### src/rtl/axi_pkg.sv
// ---------------------------------------------------------------------------
// axi_pkg
// Shared AXI4 write-side field types, protocol constants and the FSM state
// encoding used by axis_to_axi_wr and its burst-length helper.
// ---------------------------------------------------------------------------
package axi_pkg;

    typedef logic [1:0] burst_t;
    typedef logic [7:0] len_t;
    typedef logic [2:0] size_t;
    typedef logic [1:0] resp_t;
    typedef logic [3:0] cache_t;
    typedef logic [2:0] prot_t;

    localparam burst_t      BURST_INCR  = 2'b01;
    localparam resp_t       RESP_OKAY   = 2'b00;
    localparam int unsigned BOUNDARY_4K = 4096;

    // Normal non-cacheable bufferable memory, unprivileged/secure/data.
    localparam cache_t CACHE_BUF_MOD = 4'b0011;
    localparam prot_t  PROT_DEFAULT  = 3'b000;

    typedef enum logic [1:0] {
        IDLE,
        ADDR,
        DATA,
        RESP
    } wr_state_e;

    // AxSIZE encoding for a beat of the given byte width (power of two).
    function automatic size_t size_of_bytes(input int unsigned bytes);
        return size_t'($clog2(bytes));
    endfunction

endpackage

### src/rtl/axi_burst_calc.sv
// ---------------------------------------------------------------------------
// axi_burst_calc
// Combinational length of the next INCR burst: the smallest of the beats
// still owed, MAX_BURST, and the beats left before the next 4 KB boundary.
//
// Ports
//   addr_i       low 12 bits of the beat-aligned burst start address
//   remaining_i  beats still to be written for the command (never 0 here)
//   burst_len_o  beats in the next burst (1..MAX_BURST)
// ---------------------------------------------------------------------------
module axi_burst_calc
    import axi_pkg::*;
#(
    parameter int CNT_W          = 20,
    parameter int MAX_BURST      = 16,
    parameter int BYTES_PER_BEAT = 8,
    parameter int LEN_W          = 5
) (
    input  logic [11:0]      addr_i,
    input  logic [CNT_W-1:0] remaining_i,
    output logic [LEN_W-1:0] burst_len_o
);

    localparam int BEAT_SHIFT = $clog2(BYTES_PER_BEAT);
    // Common compare width wide enough for the count and for 4096 bytes.
    localparam int CW = (CNT_W > 13) ? CNT_W : 13;

    logic [12:0]   bytes_to_4k;
    logic [CW-1:0] beats_to_4k;
    logic [CW-1:0] len_ext;

    always_comb begin
        bytes_to_4k = 13'(BOUNDARY_4K) - {1'b0, addr_i};
        beats_to_4k = CW'(bytes_to_4k >> BEAT_SHIFT);
        len_ext     = CW'(MAX_BURST);
        if (beats_to_4k < len_ext) len_ext = beats_to_4k;
        if (CW'(remaining_i) < len_ext) len_ext = CW'(remaining_i);
        burst_len_o = LEN_W'(len_ext);
    end

endmodule

### src/rtl/axis_to_axi_wr.sv
// ---------------------------------------------------------------------------
// axis_to_axi_wr
// Writes a commanded number of AXI-Stream beats to memory as a sequence of
// AXI4 INCR bursts, one burst outstanding at a time, never crossing 4 KB.
//
// Ports
//   aclk, aresetn            clock, synchronous active-low reset
//   cmd_*                    command: start byte address and beat count
//   s_axis_*                 stream input, passed straight through to W
//   m_axi_aw* / w* / b*      AXI4 write master (address, data, response)
//   busy                     a command is in progress
//   done                     one-cycle completion pulse
//   err                      with done: bad bresp, tlast mismatch or 0 beats
// ---------------------------------------------------------------------------
module axis_to_axi_wr
    import axi_pkg::*;
#(
    parameter int              ADDR_W    = 32,
    parameter int              DATA_W    = 64,
    parameter int              ID_W      = 4,
    parameter int              MAX_BURST = 16,
    parameter int              CNT_W     = 20,
    parameter logic [ID_W-1:0] AXI_ID    = '0
) (
    input  logic                aclk,
    input  logic                aresetn,

    input  logic                cmd_valid,
    output logic                cmd_ready,
    input  logic [ADDR_W-1:0]   cmd_addr,
    input  logic [CNT_W-1:0]    cmd_beats,

    input  logic [DATA_W-1:0]   s_axis_tdata,
    input  logic                s_axis_tvalid,
    output logic                s_axis_tready,
    input  logic                s_axis_tlast,

    output logic [ID_W-1:0]     m_axi_awid,
    output logic [ADDR_W-1:0]   m_axi_awaddr,
    output len_t                m_axi_awlen,
    output size_t               m_axi_awsize,
    output burst_t              m_axi_awburst,
    output cache_t              m_axi_awcache,
    output prot_t               m_axi_awprot,
    output logic                m_axi_awvalid,
    input  logic                m_axi_awready,

    output logic [DATA_W-1:0]   m_axi_wdata,
    output logic [DATA_W/8-1:0] m_axi_wstrb,
    output logic                m_axi_wlast,
    output logic                m_axi_wvalid,
    input  logic                m_axi_wready,

    input  logic [ID_W-1:0]     m_axi_bid,
    input  resp_t               m_axi_bresp,
    input  logic                m_axi_bvalid,
    output logic                m_axi_bready,

    output logic                busy,
    output logic                done,
    output logic                err
);

    localparam int                BYTES      = DATA_W / 8;
    localparam int                OFF_W      = $clog2(BYTES);
    localparam int                LEN_W      = $clog2(MAX_BURST + 1);
    localparam logic [ADDR_W-1:0] ALIGN_MASK = ~ADDR_W'(BYTES - 1);
    localparam size_t             AW_SIZE    = size_of_bytes(BYTES);

    wr_state_e          state_q, state_d;
    logic [ADDR_W-1:0]  addr_q, addr_d;
    logic [CNT_W-1:0]   rem_q, rem_d;
    logic [LEN_W-1:0]   beat_q, beat_d;
    logic               err_acc_q, err_acc_d;
    logic               done_q, done_d;
    logic               err_q, err_d;

    logic [LEN_W-1:0]   burst_len;
    logic               w_fire;
    logic               last_in_burst;
    logic               last_in_cmd;

    // Write responses are accepted regardless of ID; bid is deliberately unused.
    logic               unused_bid;
    assign unused_bid = ^m_axi_bid;

    // addr_q/rem_q only change in RESP, so the length stays stable across the
    // whole ADDR and DATA phase of a burst without a separate register.
    axi_burst_calc #(
        .CNT_W          (CNT_W),
        .MAX_BURST      (MAX_BURST),
        .BYTES_PER_BEAT (BYTES),
        .LEN_W          (LEN_W)
    ) u_burst_calc (
        .addr_i      (addr_q[11:0]),
        .remaining_i (rem_q),
        .burst_len_o (burst_len)
    );

    assign w_fire        = (state_q == DATA) && s_axis_tvalid && m_axi_wready;
    assign last_in_burst = (beat_q == burst_len - LEN_W'(1));
    // The final beat of the command is the final beat of the burst that
    // consumes everything still owed.
    assign last_in_cmd   = last_in_burst && (rem_q == CNT_W'(burst_len));

    // NOTE: every variable driven here gets a default first, so no path through
    // the case statement can leave it unassigned and infer a latch.
    always_comb begin
        state_d   = state_q;
        addr_d    = addr_q;
        rem_d     = rem_q;
        beat_d    = beat_q;
        err_acc_d = err_acc_q;
        done_d    = 1'b0;
        err_d     = 1'b0;

        unique case (state_q)
            IDLE: begin
                if (cmd_valid) begin
                    addr_d    = cmd_addr & ALIGN_MASK;
                    rem_d     = cmd_beats;
                    beat_d    = '0;
                    err_acc_d = 1'b0;
                    if (cmd_beats == '0) begin
                        done_d = 1'b1;
                        err_d  = 1'b1;
                    end else begin
                        state_d = ADDR;
                    end
                end
            end

            ADDR: begin
                beat_d = '0;
                if (m_axi_awready) state_d = DATA;
            end

            DATA: begin
                if (w_fire) begin
                    if (s_axis_tlast != last_in_cmd) err_acc_d = 1'b1;
                    if (last_in_burst) state_d = RESP;
                    else               beat_d  = beat_q + LEN_W'(1);
                end
            end

            RESP: begin
                if (m_axi_bvalid) begin
                    addr_d    = addr_q + (ADDR_W'(burst_len) << OFF_W);
                    rem_d     = rem_q - CNT_W'(burst_len);
                    err_acc_d = err_acc_q | (m_axi_bresp != RESP_OKAY);
                    if (rem_d == '0) begin
                        state_d = IDLE;
                        done_d  = 1'b1;
                        err_d   = err_acc_d;
                    end else begin
                        state_d = ADDR;
                    end
                end
            end

            default: state_d = IDLE;
        endcase
    end

    // NOTE: sequential state uses non-blocking assignments so every register
    // samples the pre-edge values, independent of block evaluation order.
    always_ff @(posedge aclk) begin
        if (!aresetn) begin
            state_q   <= IDLE;
            done_q    <= 1'b0;
            err_q     <= 1'b0;
            err_acc_q <= 1'b0;
        end else begin
            state_q   <= state_d;
            done_q    <= done_d;
            err_q     <= err_d;
            err_acc_q <= err_acc_d;
        end
    end

    // NOTE: address, count and beat index are always loaded before they are
    // read, so they carry no reset and stay off the reset tree.
    always_ff @(posedge aclk) begin
        addr_q <= addr_d;
        rem_q  <= rem_d;
        beat_q <= beat_d;
    end

    // cmd_ready is gated with reset so no command appears accepted while held.
    assign cmd_ready     = (state_q == IDLE) && aresetn;
    assign busy          = (state_q != IDLE);
    assign done          = done_q;
    assign err           = err_q;

    assign m_axi_awid    = AXI_ID;
    assign m_axi_awaddr  = addr_q;
    assign m_axi_awlen   = len_t'(burst_len - LEN_W'(1));
    assign m_axi_awsize  = AW_SIZE;
    assign m_axi_awburst = BURST_INCR;
    assign m_axi_awcache = CACHE_BUF_MOD;
    assign m_axi_awprot  = PROT_DEFAULT;
    assign m_axi_awvalid = (state_q == ADDR);

    assign m_axi_wdata   = s_axis_tdata;
    assign m_axi_wstrb   = '1;
    assign m_axi_wlast   = (state_q == DATA) && last_in_burst;
    assign m_axi_wvalid  = (state_q == DATA) && s_axis_tvalid;
    assign s_axis_tready = (state_q == DATA) && m_axi_wready;

    assign m_axi_bready  = (state_q == RESP);

endmodule

### config.mk
export PLATFORM = ihp-sg13g2
export DESIGN_NAME = axis_to_axi_wr
export DESIGN_NICKNAME = d
export VERILOG_FILES = /design/src/rtl/axi_pkg.sv /design/src/rtl/axi_burst_calc.sv /design/src/rtl/axis_to_axi_wr.sv
export SDC_FILE = /design/constraint.sdc
export NUM_CORES = 1
export LEC_CHECK = 0
export BUFFER_PORTS_ARGS = -buffer_cell sg13g2_buf_2
export CAP_MARGIN = 10
export CORE_ASPECT_RATIO = 0.8
export CORE_MARGIN = 20
export CORE_UTILIZATION = 34
export CTS_CLUSTER_SIZE = 5
export DETAILED_ROUTE_END_ITERATION = 10
export GPL_TIMING_DRIVEN = 0
export PLACE_DENSITY = 0.64
export SETUP_SLACK_MARGIN = 0.5
export SLEW_MARGIN = 15
export SYNTH_ARGS = -nofsm -noshare
export SYNTH_HDL_FRONTEND = slang
export SYNTH_SLANG_ARGS = --single-unit
### constraint.sdc
create_clock -name aclk -period 2.9 [get_ports aclk]
set_input_delay 0.58 -clock aclk [delete_from_list [all_inputs] [get_ports aclk]]
set_output_delay 0.58 -clock aclk [all_outputs]
set_load 0.005 [all_outputs]
==> flow_summary.yaml, run 1 <==
route:
  vias_per_cell: 5.68
  drcViolationCount: 0
  wire_per_inst_um: 28.6
  route.antenna.remaining_nets: 0
  num_vias: 6534
  dr.first_iter.drc_count: 333
  firstDrtPassIters: 5
  routed-wl-metal4_um: 1640
  wl_metal2_um: 16300
  wl_metal3_um: 14700
  drt-total-wl_um: 32900
power_and_ir_drop:
  p_seq_share_pct: 35.8
  p_leak_nw: 880
  power.internal_mw: 3.08
  combPwrFrac_pct: 38.2
  clkPwrFrac_pct: 26.0
  power.density_nw_per_um2: 329
  totalPowerFinal_mw: 4.51
  vdd_drop_max_v: 0.00765
  p_sw_mw: 1.43
  switching_share_pct: 31.7
floorplan:
  nWellTaps: 0
  die_h_um: 188
  core_area_um2: 26500
  dieArea_um2: 42300
  fp.dieW_um: 225
  start_util_pct: 35.1
  pin_count: 267
  rows: 38
timing:
  drv_fanout: 1
  rsz0062_at_grt: "yes"
  fin_crit_ps: 2770
  timing.fmax_mhz: 361
  hold_viol: 0
  slew_viol_final: 0
  worstMarginPinSlew_ps: 353
  finalCritPeriodShare_pct: 95.6
  finClkSkew_ps: 9.96
  maxSlewHeadroom_pct: 85.9
  setup_slack_ps: 129
  setup_viol: 0
  tns_ps: 0
  whs_ps: 309
final_layout:
  n_antenna_cell: 0
  fillerInstances: 1606
  nNetsFinal: 1277
  seq_area_um2: 2920
  syn_to_final_growth_pct: 47.3
  final_cell_mix: "buf_1, buf_2, o21ai_1"
  fin_area_um2: 13700
  layout_commonest_cell: "buf_1"
  fin_cells: 1150
  drive_above_1_share_pct: 26.6
  multi_input_area_um2: 5160
  fin_util_pct: 51.7
global_routing:
  grt_max_degree: 17
  antenna_found_initial: 0
  grt_pass1_vias: 6284
  grt_pass1_wl_um: 46700
  grt-ovfl-total: 0
  track_usage_pct: 9.81
clock_network:
  path_clk_slew_ps: 30
  cts_buffer_depth: 2
  clk_latency_ps: 300
  cts_tree: "built"
  cts.sinks: 59
  htree_levels: 4
  cts-root-buf: "buf_8"
  cts-buffers-inserted: 17
status:
  violations: "fanout limit"
  status: "finished with violations"
setup_path:
  crit_path_max_incr_delay_ps: 230
  start_kind: "flop"
  cp_common_cell: "buf_1"
  cp_max_fo: 7
  critPathSlowestCell: "nor4_2"
  worstSetupEndpointType: "flop"
  cp.required_ps: 3060
  arrival_ps: 2930
  setup.worst_path.class: "flop to flop"
synthesis:
  ys_seq_elements: 59
  syn_area_per_cell_um2: 12.4
  yosys_warnings: 1
  ys.flop_type: "dfrbpq_1"
  seq_area_frac_synth_pct: 31.1
  synthCells: 748
  syn_area_um2: 9300
  yosysUniqueCellTypes: 37
place:
  gp_congestion: 0.581
  dp_hpwl_um: 26100
  dpl_worst_slack_ps: 46.7
  dp_cells: 1035
  post_dp_cell_area_um2: 11700
  port_buffers: 167
run:
  max_cap_violations: 0
worst_hold_path:
  hold_path.class: "flop to flop"
cells by family after synthesis:
| family | Yosys count | share of synthesized area, % |
|---|---|---|
| and+or+nand+nor | 296 | 29.6 |
| AOI/OAI and AO/OA | 185 | 20.4 |
| buffers and inverters | 185 | 15.2 |
| DFF | 59 | 31.1 |
| xor gates and xnor gates | 13 | 2.03 |
| muxes | 8 | 1.56 |
| other | 2 | 0.156 |
flip-flops by register name, summed over array words and instances (netlist names):
register / flops
beat_q: 5
m_axi_awaddr: 29
err: 1
rem_q: 20
err_acc_q: 1
state_q: 2
done: 1
timing repair:
item | in CTS | in global routing
hold buffers | 0 | 0
setup buffers | 40 | 53
resized for setup | 48 | 61
pin swaps | 24 | 50
endpoints found under the setup margin | 39 | 40
final cells by class:
cell class	count	share of cell area [%]
Inverter	34	1.36
Tie cell	86	4.56
Multi-Input combinational cell	502	37.7
Clock inverter	5	0.199
Sequential cell	59	21.3
Clock buffer	17	5.47
Buffer	151	9.59
Timing Repair Buffer	296	19.9
routing by layer:
metal	GRT usage (%)	vias to the layer above	part of all wire [%]
Metal1	-	3282	-
Metal2	22.4	2965	50
Metal3	16.5	269	45
Metal4	0.772	18	5.0
Metal5	0.276	-	0.89
path summary, 6_finish.rpt:
check | slack, ps | depth (start not counted) | start | endpoint
max | 130 | 25 | rem_q[17] | m_axi_awaddr[6]
min | 310 | 2 | rem_q[17] | rem_q[17]
max reg2reg | 130 | 25 | rem_q[17] | m_axi_awaddr[6]
min reg2reg | 310 | 2 | rem_q[17] | rem_q[17]
cells in the mapped netlist (7+ instances only):
| master | number | share of area, % |
|---|---|---|
| buf_1 | 128 | 10 |
| o21ai_1 | 75 | 7.3 |
| nor2_1 | 66 | 5.2 |
| dfrbpq_1 | 59 | 31 |
| nand2_1 | 57 | 4.4 |
| a21oi_1 | 54 | 5.3 |
| inv_1 | 34 | 2.0 |
| nor3_1 | 26 | 2.5 |
| a221oi_1 | 23 | 3.6 |
| and2_1 | 21 | 2.0 |
| nand3_1 | 21 | 2.0 |
| a22oi_1 | 18 | 2.1 |
| nand4_1 | 16 | 1.9 |
| nor4_1 | 15 | 1.8 |
| buf_2 | 13 | 1.3 |
| and3_1 | 12 | 1.6 |
| nand2b_1 | 12 | 1.2 |
| and4_1 | 11 | 1.7 |
| a21o_1 | 10 | 1.4 |
| or2_1 | 10 | 0.98 |
| xnor2_1 | 9 | 1.4 |
| mux2_1 | 8 | 1.6 |
| nand3b_1 | 7 | 0.96 |
power by group through the flow:
stage	clock network, mW	registers, mW	logic (mW)
after global placement	0	1.60	1.32
after global routing	1.21	1.63	1.87
final	1.17	1.61	1.72
after detailed placement	0	1.60	1.37
after floorplan	0	1.56	0.862
after CTS	1.17	1.60	1.49
critical path, delay by kind of cell, from the launching register on:
kind	cells	cell delay, ps
and+or+nand+nor	3	530
xor gates and xnor gates	1	120
DFF	1	190
AOI/OAI and AO/OA	5	450
buffers and inverters	16	1350
Power figures use the tool's default switching activity.
==> run 2, diff against run 1 <==
--- a/config.mk
+++ b/config.mk
@@ -5,15 +5,15 @@
 export SDC_FILE = /design/constraint.sdc
 export NUM_CORES = 1
 export LEC_CHECK = 0
-export BUFFER_PORTS_ARGS = -buffer_cell sg13g2_buf_2
 export CAP_MARGIN = 10
 export CORE_ASPECT_RATIO = 0.8
-export CORE_MARGIN = 20
+export CORE_MARGIN = 22
 export CORE_UTILIZATION = 34
 export CTS_CLUSTER_SIZE = 5
 export DETAILED_ROUTE_END_ITERATION = 10
+export DONT_BUFFER_PORTS = 1
 export GPL_TIMING_DRIVEN = 0
-export PLACE_DENSITY = 0.64
+export PLACE_DENSITY = 0.52
 export SETUP_SLACK_MARGIN = 0.5
 export SLEW_MARGIN = 15
 export SYNTH_ARGS = -nofsm -noshare
==> constraint.sdc (replaced) <==
create_clock -name aclk -period 3.35 [get_ports aclk]
set_input_delay 0.67 -clock aclk [delete_from_list [all_inputs] [get_ports aclk]]
set_output_delay 0.67 -clock aclk [all_outputs]
set_load 0.005 [all_outputs]
==> run 2 against run 1 <==
The flow still finishes with violations (fanout limit). Via count fell by 12%. Setup slack improved by 420 ps. Largest power group is now registers. Die area rose by 3.9%.
==> flow_summary.yaml, run 2 (same netlist as run 1, synthesis figures left out) <==
status:
  status: "finished with violations"
  violations: "fanout limit"
setup_path:
  worstReg2RegStart: "rem_q[7]"
  cp_max_fo: 6
  crit_path_max_incr_delay_ps: 220
  path_cells: "nor4_2, buf_2, nand4_1, buf_2, buf_1, nor3_1, nor4_2, xor2_1, mux2_1, nor2_2, o21ai_1, buf_4, nor2_2"
  timing.rr.end: "m_axi_awaddr[21]"
  cp_top_family: "simple AND/OR/NAND/NOR gates"
  start_kind: "flop"
  worstSetupEndpointType: "output port"
  rr_worst_depth: 18
  arrival_ps: 2140
  cp.required_ps: 2680
  crit_buf_inv: 4
  setup.worst_path.class: "flop to output port"
  critPathSlowestCell: "dfrbpq_1"
  rrSetupSlack_ps: 680
power_and_ir_drop:
  power.density_nw_per_um2: 316
  vdd_drop_max_v: 0.00926
  p_leak_nw: 997
  totalPowerFinal_mw: 3.57
floorplan:
  die_h_um: 192
  rows: 38
  nWellTaps: 0
  start_util_pct: 35.0
  dieArea_um2: 43900
  pin_count: 267
  core_area_um2: 26500
  fp.dieW_um: 229
run:
  max_cap_violations: 0
timing:
  finalCritPeriodShare_pct: 83.7
  finClkSkew_ps: 6.29
  timing.fmax_mhz: 356
  tns_ps: 0
  setup_viol: 0
  fin_crit_ps: 2810
  maxSlewHeadroom_pct: 82.7
  worstMarginPinSlew_ps: 434
  drv_fanout: 1
  hold_viol: 0
  slew_viol_final: 0
  rsz0062_at_grt: "yes"
route:
  route.antenna.remaining_nets: 0
  dr.first_iter.drc_count: 414
  drcViolationCount: 0
  drt-total-wl_um: 33200
  wire_per_inst_um: 36.1
  vias_per_cell: 6.28
  num_vias: 5769
  firstDrtPassIters: 4
final_layout:
  layout_commonest_cell: "buf_1"
  final_cell_mix: "buf_1, o21ai_1, tiehi"
  syn_to_final_growth_pct: 21.2
  n_antenna_cell: 0
  fin_cells: 918
  drive_above_1_share_pct: 9.15
  nNetsFinal: 1045
  largest_reg_flops: 29
place:
  gp_congestion: 0.626
  port_buffers: 0
  dp_hpwl_um: 27500
  dp_cells: 868
clock_network:
  path_clk_slew_ps: 30
  cts-root-buf: "buf_8"
  htree_levels: 4
  cts.sinks: 59
  cts_tree: "built"
  cts_buffer_depth: 2
  hold_buffers: 0
  clk_latency_ps: 300
  cts-buffers-inserted: 17
global_routing:
  track_usage_pct: 9.82
  antenna_found_initial: 0
  grt_pass1_vias: 5655
  grt_max_degree: 17
  grt-ovfl-total: 0
  grt_pass1_wl_um: 46700
worst_hold_path:
  hold_end: "rem_q[17]"
  hold_path_depth: 2
  hold_path.class: "flop to flop"
  hold_path_startpoint: "rem_q[17]"
[run 2: cell count changes in the layout (fill, tap and decap cells not counted), moves of 5 or more]
cell and delta:
a21oi_1 +9, a21oi_2 -9, buf_1 -40, buf_2 -184, buf_4 +6, buf_8 -11
dfrbpq_1 +6, dfrbpq_2 -6, nor3_1 +5, nor3_2 -5
[run 2: metal layers]
layer	wire length (um)	global-route usage, %	share of wire, %	vias to the layer above
Metal1	-	-	-	2811
Metal2	16300	22.8	49	2726
Metal3	15300	16.6	46	225
Metal4	1580	0.660	4.8	7
Metal5	62	0	0.19	-
[run 2: per-stage QoR]
stage	instance area (um2)	hold WS (ps)	setup slack [ps]	utilization (%)
finish	11300	319	545	42.5
global route	11300	340	397	42.5
CTS	11100	317	461	41.7
detailed placement	10200	308	386	38.3
global placement	9910	296	684	37.3
floorplan	9910	273	1040	-
[run 2: area by class of cell]
cell class / count / area (um2)
plain buffers: 151 / 1250
clock buffers: 17 / 749
clock inverters: 5 / 27.2
fillers: 1721 / 15300
inverters: 34 / 185
multi-input cells: 502 / 5020
flip-flops and latches: 59 / 2900
tie cells: 86 / 624
repair buffers: 64 / 513
[run 2: repair_timing]
item                                    4_1_cts  5_1_grt
setup buffers                                12       16
pin swaps                                     9       18
endpoints found under the setup margin        8       22
gates resized for setup                      12       25
[run 2: how the worst max path moves through the flow]
stage                          start               end  cells past startpoint
finish                      rem_q[7]       m_axi_wlast                     13
global route        m_axi_awaddr[10]       m_axi_wlast                     14
CTS                  m_axi_awaddr[4]       m_axi_wlast                     13
detailed placement          rem_q[8]  m_axi_awaddr[16]                     15
global placement            rem_q[4]       m_axi_wlast                     10
floorplan                   rem_q[4]       m_axi_wlast                     10
[run 2: report_power, final]
| group | switching, mW | internal [mW] |
|---|---|---|
| clock | 0.298 | 0.718 |
| combinational | 0.680 | 0.433 |
| sequential | 0.187 | 1.25 |
| total | 1.17 | 2.40 |
[run 2: worst register-to-register path, stage by stage, from the launching register on]
cell and delay [ps]:
dfrbpq_1 220, nor4_2 200, buf_2 140, nand4_1 150, buf_2 150, buf_1 80, nor3_1 120, nor4_2 80
buf_1 80, buf_1 70, o21ai_1 170, a221oi_1 160, buf_4 120, buf_2 130, nor2_2 100, buf_8 100
buf_2 120, nand4_1 160, a221oi_1 160
